[config.mk]
export PLATFORM = asap7
export DESIGN_NAME = rv_mc_ctrl
export DESIGN_NICKNAME = d
export VERILOG_FILES = /design/src/rtl/rv_pkg.sv /design/src/rtl/rv_decode.sv /design/src/rtl/rv_mc_ctrl.sv
export SDC_FILE = /design/constraint.sdc
export NUM_CORES = 1
export LEC_CHECK = 0
export BUFFER_PORTS_ARGS = -buffer_cell BUFx2_ASAP7_75t_R
export CELL_PAD_IN_SITES_DETAIL_PLACEMENT = 1
export CELL_PAD_IN_SITES_GLOBAL_PLACEMENT = 1
export CORE_ASPECT_RATIO = 1.5
export CORE_UTILIZATION = 29
export CORNER = TC
export CTS_CLUSTER_SIZE = 14
export DETAILED_ROUTE_END_ITERATION = 6
export PLACE_DENSITY_LB_ADDON = 0.1
export SETUP_SLACK_MARGIN = 2.0
export SLEW_MARGIN = 25
export SYNTH_ARGS = -nofsm -noshare
export SYNTH_HDL_FRONTEND = slang
export SYNTH_SLANG_ARGS = --single-unit
[constraint.sdc]
# times in ps, capacitances in fF
create_clock -name clk -period 248 [get_ports clk]
set_input_delay 12.4 -clock clk [delete_from_list [all_inputs] [get_ports clk]]
set_output_delay 12.4 -clock clk [all_outputs]
set_load 5 [all_outputs]
[src/rtl/rv_pkg.sv]
// Shared encodings for the multicycle RV32I controller: opcodes, FSM states
// and the select/operation codes driven to the datapath.
package rv_pkg;

    localparam logic [6:0] OPC_LOAD   = 7'b0000011;
    localparam logic [6:0] OPC_OP_IMM = 7'b0010011;
    localparam logic [6:0] OPC_JALR   = 7'b1100111;
    localparam logic [6:0] OPC_STORE  = 7'b0100011;
    localparam logic [6:0] OPC_BRANCH = 7'b1100011;
    localparam logic [6:0] OPC_LUI    = 7'b0110111;
    localparam logic [6:0] OPC_AUIPC  = 7'b0010111;
    localparam logic [6:0] OPC_JAL    = 7'b1101111;
    localparam logic [6:0] OPC_OP     = 7'b0110011;

    typedef enum logic [2:0] {
        ST_START  = 3'd0,
        ST_FETCH  = 3'd1,
        ST_DECODE = 3'd2,
        ST_EXEC   = 3'd3,
        ST_MEM    = 3'd4,
        ST_WB     = 3'd5,
        ST_TRAP   = 3'd6
    } state_t;

    localparam logic [2:0] IMM_I = 3'd0;
    localparam logic [2:0] IMM_S = 3'd1;
    localparam logic [2:0] IMM_B = 3'd2;
    localparam logic [2:0] IMM_U = 3'd3;
    localparam logic [2:0] IMM_J = 3'd4;

    localparam logic [1:0] PC_PLUS4 = 2'd0;
    localparam logic [1:0] PC_IMM   = 2'd1;
    localparam logic [1:0] PC_ALU   = 2'd2;

    localparam logic [1:0] WB_ALU = 2'd0;
    localparam logic [1:0] WB_MEM = 2'd1;
    localparam logic [1:0] WB_PC4 = 2'd2;
    localparam logic [1:0] WB_IMM = 2'd3;

    localparam logic [3:0] ALU_ADD = 4'b0000;
    localparam logic [3:0] ALU_SUB = 4'b1000;

endpackage

[src/rtl/rv_decode.sv]
// Combinational opcode decode: classifies the instruction and produces the
// per-instruction selects that the sequencer gates by state.
module rv_decode
    import rv_pkg::*;
(
    input  logic [31:0] ir,
    output logic        legal,
    output logic        is_load,
    output logic        is_store,
    output logic        is_branch,
    output logic        rd_nz,
    output logic [2:0]  imm_type,
    output logic [3:0]  alu_op,
    output logic        alu_a_sel,
    output logic        alu_b_sel,
    output logic [1:0]  wb_sel,
    output logic [1:0]  wb_pc_sel
);

    logic [6:0] opcode;
    logic [2:0] funct3;
    logic       unused_ir;

    assign opcode    = ir[6:0];
    assign funct3    = ir[14:12];
    assign rd_nz     = (ir[11:7] != 5'd0);
    assign unused_ir = ^{ir[31], ir[29:15]};

    always_comb begin
        legal     = 1'b0;
        is_load   = 1'b0;
        is_store  = 1'b0;
        is_branch = 1'b0;
        imm_type  = IMM_I;
        alu_op    = ALU_ADD;
        alu_a_sel = 1'b0;
        alu_b_sel = 1'b0;
        wb_sel    = WB_ALU;
        wb_pc_sel = PC_PLUS4;
        case (opcode)
            OPC_LOAD: begin
                legal     = 1'b1;
                is_load   = 1'b1;
                imm_type  = IMM_I;
                alu_b_sel = 1'b1;
                wb_sel    = WB_MEM;
            end
            OPC_OP_IMM: begin
                // ir[30] only distinguishes SRAI from SRLI; elsewhere it is immediate bits
                legal     = 1'b1;
                imm_type  = IMM_I;
                alu_b_sel = 1'b1;
                alu_op    = {(funct3 == 3'b101) & ir[30], funct3};
            end
            OPC_JALR: begin
                legal     = 1'b1;
                imm_type  = IMM_I;
                alu_b_sel = 1'b1;
                wb_sel    = WB_PC4;
                wb_pc_sel = PC_ALU;
            end
            OPC_STORE: begin
                legal     = 1'b1;
                is_store  = 1'b1;
                imm_type  = IMM_S;
                alu_b_sel = 1'b1;
            end
            OPC_BRANCH: begin
                legal     = 1'b1;
                is_branch = 1'b1;
                imm_type  = IMM_B;
                alu_op    = ALU_SUB;
            end
            OPC_LUI: begin
                legal     = 1'b1;
                imm_type  = IMM_U;
                alu_b_sel = 1'b1;
                wb_sel    = WB_IMM;
            end
            OPC_AUIPC: begin
                legal     = 1'b1;
                imm_type  = IMM_U;
                alu_a_sel = 1'b1;
                alu_b_sel = 1'b1;
            end
            OPC_JAL: begin
                legal     = 1'b1;
                imm_type  = IMM_J;
                alu_b_sel = 1'b1;
                wb_sel    = WB_PC4;
                wb_pc_sel = PC_IMM;
            end
            OPC_OP: begin
                legal  = 1'b1;
                alu_op = {ir[30], funct3};
            end
            default: ;
        endcase
    end

endmodule

[src/rtl/rv_mc_ctrl.sv]
// Multicycle RV32I control unit: state register and sequencing, with all
// datapath controls decoded combinationally from state and ir.
module rv_mc_ctrl
    import rv_pkg::*;
(
    input  logic        clk,
    input  logic        rst,
    input  logic [31:0] ir,
    input  logic        mem_ready,
    input  logic        br_taken,
    output logic        mem_req,
    output logic        mem_we,
    output logic        addr_sel,
    output logic        ir_we,
    output logic        pc_we,
    output logic [1:0]  pc_sel,
    output logic        rf_we,
    output logic [1:0]  wb_sel,
    output logic        alu_a_sel,
    output logic        alu_b_sel,
    output logic [3:0]  alu_op,
    output logic [2:0]  imm_type,
    output logic        illegal,
    output logic [2:0]  state
);

    state_t     cur_state;
    logic       illegal_q;

    logic       dec_legal;
    logic       dec_load;
    logic       dec_store;
    logic       dec_branch;
    logic       dec_rd_nz;
    logic [2:0] dec_imm_type;
    logic [3:0] dec_alu_op;
    logic       dec_alu_a_sel;
    logic       dec_alu_b_sel;
    logic [1:0] dec_wb_sel;
    logic [1:0] dec_wb_pc_sel;

    rv_decode u_decode (
        .ir        (ir),
        .legal     (dec_legal),
        .is_load   (dec_load),
        .is_store  (dec_store),
        .is_branch (dec_branch),
        .rd_nz     (dec_rd_nz),
        .imm_type  (dec_imm_type),
        .alu_op    (dec_alu_op),
        .alu_a_sel (dec_alu_a_sel),
        .alu_b_sel (dec_alu_b_sel),
        .wb_sel    (dec_wb_sel),
        .wb_pc_sel (dec_wb_pc_sel)
    );

    // mem_ready is only consulted in FETCH and MEM, the two states that hold mem_req high
    always_ff @(posedge clk or posedge rst) begin
        if (rst) begin
            cur_state <= ST_START;
            illegal_q <= 1'b0;
        end else begin
            case (cur_state)
                ST_START:  cur_state <= ST_FETCH;
                ST_FETCH:  if (mem_ready) cur_state <= ST_DECODE;
                ST_DECODE: begin
                    if (dec_legal) begin
                        cur_state <= ST_EXEC;
                    end else begin
                        cur_state <= ST_TRAP;
                        illegal_q <= 1'b1;
                    end
                end
                ST_EXEC: begin
                    if (dec_branch)                  cur_state <= ST_FETCH;
                    else if (dec_load || dec_store)  cur_state <= ST_MEM;
                    else                             cur_state <= ST_WB;
                end
                ST_MEM: begin
                    if (mem_ready) cur_state <= dec_store ? ST_FETCH : ST_WB;
                end
                ST_WB:   cur_state <= ST_FETCH;
                ST_TRAP: cur_state <= ST_TRAP;
                default: cur_state <= ST_START;
            endcase
        end
    end

    // Gating with rst drops every strobe the instant reset asserts, before the flops settle
    always_comb begin
        mem_req   = 1'b0;
        mem_we    = 1'b0;
        addr_sel  = 1'b0;
        ir_we     = 1'b0;
        pc_we     = 1'b0;
        pc_sel    = PC_PLUS4;
        rf_we     = 1'b0;
        wb_sel    = WB_ALU;
        alu_a_sel = 1'b0;
        alu_b_sel = 1'b0;
        alu_op    = ALU_ADD;
        imm_type  = IMM_I;
        if (!rst) begin
            if (cur_state inside {ST_DECODE, ST_EXEC, ST_MEM, ST_WB}) begin
                imm_type  = dec_imm_type;
                alu_op    = dec_alu_op;
                alu_a_sel = dec_alu_a_sel;
                alu_b_sel = dec_alu_b_sel;
            end
            case (cur_state)
                ST_FETCH: begin
                    mem_req = 1'b1;
                    ir_we   = mem_ready;
                end
                ST_EXEC: begin
                    if (dec_branch) begin
                        pc_we  = 1'b1;
                        pc_sel = br_taken ? PC_IMM : PC_PLUS4;
                    end
                end
                ST_MEM: begin
                    mem_req  = 1'b1;
                    addr_sel = 1'b1;
                    mem_we   = dec_store;
                    pc_we    = mem_ready & dec_store;
                end
                ST_WB: begin
                    rf_we  = dec_rd_nz;
                    wb_sel = dec_wb_sel;
                    pc_we  = 1'b1;
                    pc_sel = dec_wb_pc_sel;
                end
                default: ;
            endcase
        end
    end

    assign illegal = illegal_q;
    assign state   = cur_state;

endmodule

Word level (Yosys, flattened, before mapping). Cells that the tools add are included.

Register bits: 4. Bits in latches: 0. Bits in writable memories: 0. Memory bits (read-only): 0. Bits of input ports: 36. Memories kept: 0.

$add $sub $neg: 0. Multipliers: 0. Divide/modulo/power cells: 0. Order comparisons: 0. Equal/unequal tests: 18. Shifts and indexed selects: 0. Mux-type cells: 44. Bitwise logic cells: 3. Reduce and logical (&&, ||, !) cells: 12.

Operators by type and width (count): $mux W1 (25); $eq A7 B6 Y1 const B (3); $eq A7 B7 Y1 const B (3); $mux W3 (7); $pmux W3 S6 (1); $eq A7 B5 Y1 const B (2); $eq A3 B3 Y1 const B (4); $pmux W3 S4 (1); $pmux W4 S3 (1); $reduce_or A9 Y1 (1); $mux W4 (2); $pmux W2 S2 (2); $reduce_or A2 Y1 (4); $eq A7 B2 Y1 const B (1); $reduce_or A7 Y1 (1); $eq A3 B2 Y1 const B (2); $mux W2 (3); $pmux W2 S3 (1); $reduce_bool A5 Y1 (1); $ne A2 B2 Y1 const B (2); $reduce_and A2 Y1 (2); $reduce_bool A4 Y1 (1); $eq A3 B1 Y1 const B (1); $logic_not A3 Y1 (1); other kinds (4) (5).

Depth between registers and ports, before layout. Gate-level depths: netlist of run 1.

Word-level depth: 6. Depth in mapped cells: 5. Depth with buffers taken out: 4.

By module. From an unflattened synthesis of run 1, not the netlist that was laid out.

Cells, all modules: 102. Area total of the unflattened synthesis: 10.950 µm².

By module, submodules not included: rv_mc_ctrl (instances 1, cells an instance 59, area an instance 6.955 µm², sequential area each 1.516 µm²); rv_decode (instances 1, cells an instance 43, area an instance 3.995 µm², sequential area each 0.000 µm²).

Worst setup path before layout of run 1. No wires, ideal clock.

Path kind: register -> output. Start point: register cur_state[2], in the netlist state[2]. End point: output pc_we. Data arrival time: 221.7 ps. Data required time: 235.6 ps. Path slack: 13.9 ps. Stages on the path, launching flop included: 6. Path buffers: 1. Cell sequence: DFFASRHQNx1 BUFx12f INVx8 AND4x2 AND2x4 AO221x2.

Longest elaborated chain between the ends: 3. Elaborated cells on any way between the ends: 5. Classes of those cells: 3 x eq/ne; 2 x mux.

RTL lines: from (decl) (RTL line rv_mc_ctrl.sv:27) `state_t cur_state;`; from (signal assigned) (RTL line rv_mc_ctrl.sv:80) `if (mem_ready) cur_state <= dec_store ? ST_FETCH : ST_WB;`; $eq A3 B3 Y1 or $eq A3 B2 Y1 (tied branches) (RTL line rv_mc_ctrl.sv:110) `case (cur_state)`; $pmux W1 S3 (*) (RTL line rv_mc_ctrl.sv:110); $mux W1 (*) (RTL line rv_mc_ctrl.sv:103) `if (!rst) begin`; to (decl) (RTL line rv_mc_ctrl.sv:15) `output logic pc_we,`.

Mark *: on every way between the ends. The rest lies on a longest branch, timed or not.

Worst setup path after layout of run 1.
Start point: register cur_state[2], in the netlist state[2]. End point: output alu_op[0].

Longest elaborated chain between the ends: 4. Elaborated cells on any way between the ends: 7. Classes of those cells: 4 x eq/ne; 2 x mux; 1 x reduce/logical.

RTL lines: $eq A3 B2 Y1 or $eq A3 B3 Y1 (tied branches) (RTL line rv_mc_ctrl.sv:104) `if (cur_state inside {ST_DECODE, ST_EXEC, ST_MEM, ST_WB}) begin`; $reduce_bool A4 Y1 (*) (RTL line rv_mc_ctrl.sv:104); $mux W4 (*) (RTL line rv_mc_ctrl.sv:104); $mux W4 (*) (RTL line rv_mc_ctrl.sv:103); to (decl) (RTL line rv_mc_ctrl.sv:21) `output logic [3:0] alu_op,`.

Marks and branches as above.

==> run metrics, run 1 <==
status complete, but fails checks; failing checks negative setup slack; Post-Layout Cell Count 194; clk_skew 1.507 ps; CP arrival 241 ps; Post-Syn Instances 86; max incr delay on CP 57 ps; Pins Over Slew Limit 0; CP max stage cell DFFASRHQNx1; final hold vios 0; DR WL/cell 1.510 um; CP Data Required Time 236 ps; vias 1053; crit path capture alu_op[0]; CTS tree done; die width 6.809 um; Levels on crit path 6; FF-to-FF Start state[1]; Startpoint Class register; Unique masters post-synth 34; FF-to-FF End state[0]; area delta synth->final 61.89%; Crit path top cell by count BUFx6f; num rows 26; Synth Cell Area 10.06 um^2; CP cell instances BUFx6f, XOR2x1, AND2x4, AND4x1, AND2x2, BUFx6f; busiest grt layer M3; pre-CTS WS between 15 and 20 ps; first-pass GRT wire length roughly 500 um; share of cells above drive strength 1 64.79%; Top Family by Delay on Critical Path simple AND/OR/NAND/NOR gates; warnings from Yosys 1; # setup viols final 5; top cells by area, synth DFFASRHQNx1 15%, AND2x2 10%, AND3x1 6.1%; Slew HR 84.51%; GRT Total Usage 6.295%; CTS max path bufs 2; Main synth FF type DFFASRHQNx1; Clock Sinks 4; CTS H-tree depth 1; post-route ant nets 0; DIE HEIGHT 9.214 um; Crit. Startpoint state[2]; Root Buffer BUFx2; Starting DRT DRC Count 18; Antenna diodes 0; Syn Area/Cell 0.1170 um^2; core area 33.36 um^2; Setup CP Type register to output port; Leak 17.07 nW; Synth area leader DFFASRHQNx1; Vias/cell 5.428; worst path bufs/invs 2; total routed wirelength 293 um; period utilization 102.2%; drc violations 0; grt M4 use around 2.8%; clock slew at reported path FFs 10 ps; router iterations before antenna repair 2; M3 Usage GRT a little over an eighth; Register-to-Register Path Depth 6; top-area cell type share of the netlist area 15.07%; final instance area between 15 and 20 um^2; Worst-Margin Slew about 50 ps; maxcap violations 0; Max FO, Critical Path 4; DIE AREA 62.74 um^2; RSZ-0062 raised after global routing yes; Post-synth top cells 12 x AND2x2, 7 x AND3x1, 6 x AND4x1, 6 x INVx1; Post-layout nets 180; placed cells 181; FFs w/ async S/R, synth 100.0%; number of synthesized register bits 4; PwrDens 16180 nW/um^2; dpl hpwl around 250 um; endpoint class of the critical path output port; setup ws final -5.461 ps; VDD IR-drop max 4.578 mV; most frequent cell after synthesis AND2x2; largest net degree at the start of global routing 12; worst skew pair latency between 30 and 40 ps; vias in the first global route approximately 1100; Inserted Clock Buffers 3; # port buffers 42; grt M2 use 10.24%; Cell Area, Placed 14.29 um^2; I/O pin total 59; sequential area share after synthesis between 10% and 20%; worst min-delay path class primary input to async pin; initial core utilization just over 30%; R2R setup slack 22 ps; gpl congestion 0.4862; fin crit period 253.5 ps; utilization after layout 48.82%; fmax ~3900 MHz; grt ovf 0
==> cells by family (layout without fill, tap and decap cells) <==
logic type                after synthesis  in the layout  share of synthesized area [%]
and+or+nand+nor                        44             44                          42.32
AOI/OAI and AO/OA                      18             18                          23.04
buffers and inverters                  17             70                          15.80
DFF                                     4              4                          15.07
xor gates and xnor gates                2              2                          3.333
other                                   1              4                         0.4348
==> registers in the layout, summed over array words and instances (netlist names) <==
name	cells
state	3
illegal	1
==> timing repair <==
item | in CTS | in global routing
endpoints found under the setup margin | 16 | 15
setup buffers | 8 | 1
hold endpoints to repair | 4 | 0
resized for setup | 24 | 10
pin swaps | 10 | 3
hold buffers | 1 | 0
==> how the worst min path moves through the flow <==
| stage | from | to | slack (ps) | cells after the start |
|---|---|---|---|---|
| final | rst | state[2] | 0.7 | 3 |
| after global routing | rst | illegal | 1 | 3 |
| after CTS | rst | state[2] | 0.2 | 3 |
| after detailed placement | rst | illegal | 21 | 2 |
| after global placement | rst | illegal | 21 | 2 |
| after floorplan | rst | illegal | -3 | 1 |
==> layout make-up <==
type                            instances  area [um^2]
Multi-Input combinational cell         64        7.028
Tie cell                                4       0.1750
Fill cell                             274        17.07
Sequential cell                         4        1.516
Tap cell                               52        1.516
Clock buffer                            3       0.2187
Inverter                               10       0.6124
Timing Repair Buffer                   57        5.220
==> worst min-delay path, delay by kind of cell <==
kind | cells | cell delay [ps]
buf+inv | 3 | 50
==> layer usage <==
layer | wire length (um) | share of wire (%)
M5 | 23 | 7.8
M2 | 83 | 28
M6 | 0 | 0
M4 | 26 | 8.9
M7 | 0 | 0
M3 | 159 | 54
==> stage by stage <==
| step | TNS, ps | power (mW) | hold WS, ps |
|---|---|---|---|
| 5_1_grt | -67.41 | 0.2746 | 1.176 |
| 4_1_cts | -39.62 | 0.2569 | 0.2406 |
| 3_5_place_dp | 0 | 0.2053 | 21.04 |
| 6_report | -21.65 | 0.2636 | 0.7399 |
| 2_1_floorplan | 0 | 0.1723 | -3.247 |
| 3_3_place_gp | 0 | 0.2036 | 20.91 |
==> layout by cell type, fill, tap and decap left out, types with 2 or more instances in the layout <==
cell         instances
BUFx2               31
BUFx3               18
BUFx6f              11
AND2x2              10
AND3x1               7
INVx1                6
AND4x1               6
NOR2x1               5
OA21x2               5
AND2x4               4
AND5x1               4
AO21x1               4
DFFASRHQNx1          4
TIEHIx1              4
INVx3                2
AOI211x1             2
AO221x2              2
OR3x1                2
AND4x2               2
==> power breakdown <==
part | internal, mW | leakage, nW | switching (mW)
registers | 0.0325 | 0.717 | 0.00496
logic | 0.105 | 16.2 | 0.102
clock network | 0.0121 | 0.205 | 0.00755
total | 0.149 | 17.1 | 0.114
(Power assumes the default switching activity.)
==> inputs of run 2 (changes only) <==
--- a/config.mk
+++ b/config.mk
@@ -9,8 +9,9 @@
 export CELL_PAD_IN_SITES_DETAIL_PLACEMENT = 1
 export CELL_PAD_IN_SITES_GLOBAL_PLACEMENT = 1
 export CORE_ASPECT_RATIO = 1.5
-export CORE_UTILIZATION = 29
+export CORE_UTILIZATION = 32
 export CORNER = TC
+export CTS_BUF_LIST = BUFx4_ASAP7_75t_R BUFx8_ASAP7_75t_R
 export CTS_CLUSTER_SIZE = 14
 export DETAILED_ROUTE_END_ITERATION = 6
 export PLACE_DENSITY_LB_ADDON = 0.1
==> constraint.sdc (replaced) <==
# times in ps, capacitances in fF
create_clock -name clk -period 310 [get_ports clk]
set_input_delay 15.5 -clock clk [delete_from_list [all_inputs] [get_ports clk]]
set_output_delay 15.5 -clock clk [all_outputs]
set_load 5 [all_outputs]
==> run metrics, run 2 (synthesized netlist as in run 1, its figures left out) <==
core area 30.62 um^2 (-8.2%); Post-layout nets 170 (-5.6%); Vias/cell 5.451 (+0.42%); VDD IR-drop max 3.693 mV (-19%); area delta synth->final 44.21%; num rows 25 (-3.8%); Leak 12.85 nW (-25%); Slew HR 73.97% (-11 points); die width 6.578 um (-3.4%); worst skew pair latency 44 ps (+10 ps); period utilization approximately 95%; post-cts sizing count 0 (-100%); initial core utilization 32.86% (+2.7 points); clk_skew 0.7128 ps (-0.7946 ps); DIE HEIGHT 8.867 um (-3.8%); Setup CP Type register to output port; CP arrival 279 ps (+38 ps); PwrDens 12450 nW/um^2 (-23%); maxcap violations 0 (unchanged); vias in the first global route 1044 (-8.4%); final hold vios 0 (unchanged); grt ovf 0 (unchanged); utilization after layout 47.38% (-1.4 points); vias 992 (-5.8%); Pins Over Slew Limit 0 (unchanged); final total power 0.1807 mW (-31%); status finished, final reports clean; Worst-Margin Slew 83.30 ps (+33.73 ps); final setup TNS 0 ps (+21.65 ps); GRT Total Usage 6.283% (-0.012 points); commonest non-fill, non-tap cell in the layout BUFx2; Antenna diodes 0 (unchanged); CP Data Required Time 295 ps (+59 ps); Post-Layout Cell Count 182 (-6.2%); I/O pin total 59 (unchanged); Crit. Startpoint state[0]; CTS H-tree depth 1 (unchanged); # setup viols final 0 (-5); endpoint class of the critical path output port; worst min-delay path class primary input to register; largest net degree at the start of global routing 12 (unchanged); hold_ws 2.948 ps (+2.208 ps); drc violations 0 (unchanged); placed cells 176 (-2.8%); # port buffers 42 (unchanged); Startpoint Class register; FF-to-FF Start state[1]; router iterations before antenna repair 2 (unchanged); commonest non-fill, non-tap cells in the layout 44 x BUFx2, 12 x AND2x2, 7 x AND3x1; Clock Sinks 4 (unchanged); share of cells above drive strength 1 62.12% (-2.7 points); first-pass GRT wire length 466 um (-5.9%); CTS tree done; Cell Area, Placed 13.91 um^2 (-2.7%); gpl congestion 0.5080 (+4.5%); Starting DRT DRC Count 17 (-1); CTS max path bufs 2 (unchanged); post-route ant nets 0 (unchanged); clock slew at reported path FFs 10 ps (about the same); fmax approximately 3400 MHz; max FFs per register 3 (unchanged); setup ws final 15.13 ps (+20.59 ps); hold path startpoint mem_ready; RSZ-0062 raised after global routing no; fillcell total 251 (-8.4%); pre-CTS WS 53.56 ps (+36.56 ps); total routed wirelength 285 um (-2.7%); dpl hpwl 249.1 um (-0.84%); Root Buffer BUFx4; final instance area 14.51 um^2 (-11%); DIE AREA 58.33 um^2 (-7.0%); DR WL/cell 1.566 um (+3.7%); Inserted Clock Buffers 3 (unchanged); Max FO, Critical Path 8 (+4); fin crit period 294.9 ps
## run 2: cell count changes in the layout (fill, tap and decap cells not counted), sizes merged
cell  delta
BUF     -10
## run 2: final cells by class
| type | count | area (um^2) | share of cell area, % |
|---|---|---|---|
| tap | 50 | 1.458 | 10.05 |
| multi-input combinational | 64 | 6.911 | 47.64 |
| sequential | 4 | 1.516 | 10.45 |
| tie | 4 | 0.1750 | 1.206 |
| timing repair buffer | 47 | 3.528 | 24.32 |
| inverter | 10 | 0.6124 | 4.221 |
| clock buffer | 3 | 0.3062 | 2.111 |
## run 2: worst paths after layout
check	slack (ps)	end	cells past startpoint
worst max-delay path	15	pc_sel[1]	4
worst min-delay path	3	state[0]	3
worst max register to register	100	state[0]	4
worst min register to register	68	illegal	2
max in group asynchronous	283	illegal	4
min in group asynchronous	11	state[1]	4
## run 2: power breakdown
group / switching [mW] / internal (mW) / total (mW)
clock: 0.00628 / 0.0172 / 0.0234
combinational: 0.0646 / 0.0539 / 0.119
sequential: 0.0127 / 0.0260 / 0.0387
## run 2: repair_timing
action / 4_1_cts / 5_1_grt
hold endpoints to repair: 4 / 0
endpoints found under the setup margin: 0 / 3
setup buffers: 0 / 1
hold buffers: 2 / 0
## run 2: routing by layer
metal	up-vias	part of all wire, %	GRT usage (%)	routed length (um)
M5	0	8.4	3.413	24
M3	58	53	13.82	150
M7	-	0	0	0
M2	507	31	10.62	89
M6	0	0	0	0
M1	397	-	-	-
M4	30	7.4	2.418	21
## run 2: critical path, stage by stage, from the launching register on
cell	delay, ps
DFFASRHQNx1	89
INVx3	22
AND4x2	48
AND5x1	44
BUFx2	29
==> inputs of run 3 (changes only) <==
--- a/config.mk
+++ b/config.mk
@@ -8,7 +8,7 @@
 export BUFFER_PORTS_ARGS = -buffer_cell BUFx2_ASAP7_75t_R
 export CELL_PAD_IN_SITES_DETAIL_PLACEMENT = 1
 export CELL_PAD_IN_SITES_GLOBAL_PLACEMENT = 1
-export CORE_ASPECT_RATIO = 1.5
+export CORE_ASPECT_RATIO = 0.8
 export CORE_UTILIZATION = 32
 export CORNER = TC
 export CTS_BUF_LIST = BUFx4_ASAP7_75t_R BUFx8_ASAP7_75t_R
==> run metrics, run 3 (synthesized netlist as in run 1, its figures left out) <==
dpl hpwl 231.5 um (-7.1%); register area 1.516 um^2 (unchanged); Inserted Clock Buffers 3 (unchanged); worst skew pair latency 44 ps (about the same); Clock Sinks 4 (unchanged); maxcap violations 0 (unchanged); CP Data Required Time 295 ps (about the same); hold path startpoint mem_ready; clock power share 12.9% (about the same); clock slew at reported path FFs 11 ps (about the same); RSZ-0062 raised after global routing no; CTS max path bufs 2 (unchanged); core area 30.18 um^2 (-1.4%); share of cells above drive strength 1 62.12% (unchanged); worst min-delay path class primary input to register; period utilization 95.34% (+0.22 points); Register-to-Register Path Depth 5 (+1); first-pass GRT wire length 439 um (-5.8%); gpl congestion 0.5007 (-1.4%); Root Buffer BUFx4; Starting DRT DRC Count 20 (+3); final hold vios 0 (unchanged); Antenna diodes 0 (unchanged); Setup CP Type register to output port; # port buffers 42 (unchanged); CTS H-tree depth 1 (unchanged); clk_skew 0.8551 ps (+0.1423 ps); DR WL/cell 1.667 um (+6.4%); status finished, final reports clean; setup ws final 14.45 ps (-0.6752 ps); area delta synth->final 40.73%; pre-CTS WS 49.38 ps (-4.175 ps); Net Sw Frac 46.23% (about the same); fin crit period 295.5 ps (+0.6752 ps); total routed wirelength 280 um (-1.8%); post-route ant nets 0 (unchanged); DIE AREA 57.99 um^2 (-0.57%); GRT Total Usage 5.873% (-0.41 points); CTS tree done; Flop pwr share 21.3% (about the same); largest net degree at the start of global routing 12 (unchanged); CP arrival 280 ps (about the same); endpoint class of the critical path output port; drc violations 0 (unchanged); VDD IR-drop max 3.796 mV (+2.8%); P_sw 0.08467 mW (+1.4%); Pins Over Slew Limit 0 (unchanged); FF-to-FF Start state[2]; combinational share of power 65.7% (about the same); vias in the first global route 948 (-9.2%); I/O pin total 59 (unchanged); commonest non-fill, non-tap cells in the layout 44 x BUFx2, 11 x AND2x2, 7 x AND3x1; Slew HR 74.13% (+0.16 points); Worst-Margin Slew 82.78 ps (-0.5263 ps); final setup TNS 0 ps (unchanged); Crit. Startpoint state[1]; fillcell total 234 (-6.8%); num rows 18 (-28%); die width 8.268 um (+26%); Post-layout nets 170 (unchanged); Vias/cell 5.833 (+7.0%); fmax 3384 MHz (-0.23%); commonest non-fill, non-tap cell in the layout BUFx2; Worst Hold Depth 3 (unchanged); area of the multi-input gates 6.969 um^2 (+0.84%); Startpoint Class register; DIE HEIGHT 7.014 um (-21%); vias 980 (-1.2%); router iterations before antenna repair 4 (+2); grt ovf 0 (unchanged); # setup viols final 0 (unchanged); initial core utilization 33.33% (+0.48 points); Max FO, Critical Path 8 (unchanged); max FFs per register 3 (unchanged); Leak 12.95 nW (+0.77%); PwrDens 12940 nW/um^2 (+3.9%); P_int 0.09848 mW (+1.4%)
## run 3: cell types whose count changed in the layout (fill, tap and decap cells not counted)
cell    before  now
AND2x4       2    3
AND2x2      12   11
## run 3: power groups by stage
stage	Clock, mW	Combinational, mW	Sequential (mW)
after global routing	0.0246	0.125	0.0399
after global placement	0	0.108	0.0428
final	0.0237	0.120	0.0391
after CTS	0.0237	0.116	0.0398
after detailed placement	0	0.108	0.0431
after floorplan	0	0.109	0.0293
## run 3: critical path: stages (launching register included)
cell and delay, ps:
DFFASRHQNx1 86, XOR2x1 33, AND2x4 27, AND4x1 38, AND2x2 23, BUFx2 26
## run 3: timing repair
item                       CTS  global route
setup buffers                1             1
setup endpoints to repair    2             3
gates resized for setup      0             1
pin swaps                    0             1
hold buffers                 2             0
hold endpoints to repair     4             0
## run 3: final cells by class
cell class / count / area share, %
Multi-Input combinational cell: 64 / 49.23
Timing Repair Buffer: 47 / 24.92
Sequential cell: 4 / 10.71
Tap cell: 36 / 7.415
Inverter: 10 / 4.325
Tie cell: 4 / 1.236
Clock buffer: 3 / 2.163
## run 3: path summary, 6_finish.rpt
| path | end | slack [ps] |
|---|---|---|
| worst max register to register | state[0] | 91 |
| worst max-delay path | alu_op[2] | 14 |
| worst min register to register | illegal | 69 |
| min in group asynchronous | state[0] | 11 |
| worst min-delay path | state[0] | 3 |
| max in group asynchronous | illegal | 282 |
## run 3: per-stage QoR
stage	utilization [%]	hold slack, ps	std cells	instance area (um^2)	power (mW)
after global routing	46.91	4.661	168	14.16	0.1898
after global placement	44.44	23.78	161	13.41	0.1504
after CTS	46.43	2.863	167	14.01	0.1793
after floorplan	-	-0.1471	89	10.19	0.1379
final	46.91	3.301	168	14.16	0.1832
after detailed placement	44.44	23.68	161	13.41	0.1515
## run 3: metal layers
| metal | part of all wire (%) | GRT usage (%) | wire [um] |
|---|---|---|---|
| M7 | 0 | 0 | 0 |
| M6 | 0 | 0 | 0 |
| M5 | 4.6 | 2.356 | 13 |
| M4 | 9.3 | 2.235 | 26 |
| M3 | 40 | 9.556 | 113 |
| M2 | 45 | 14.88 | 125 |
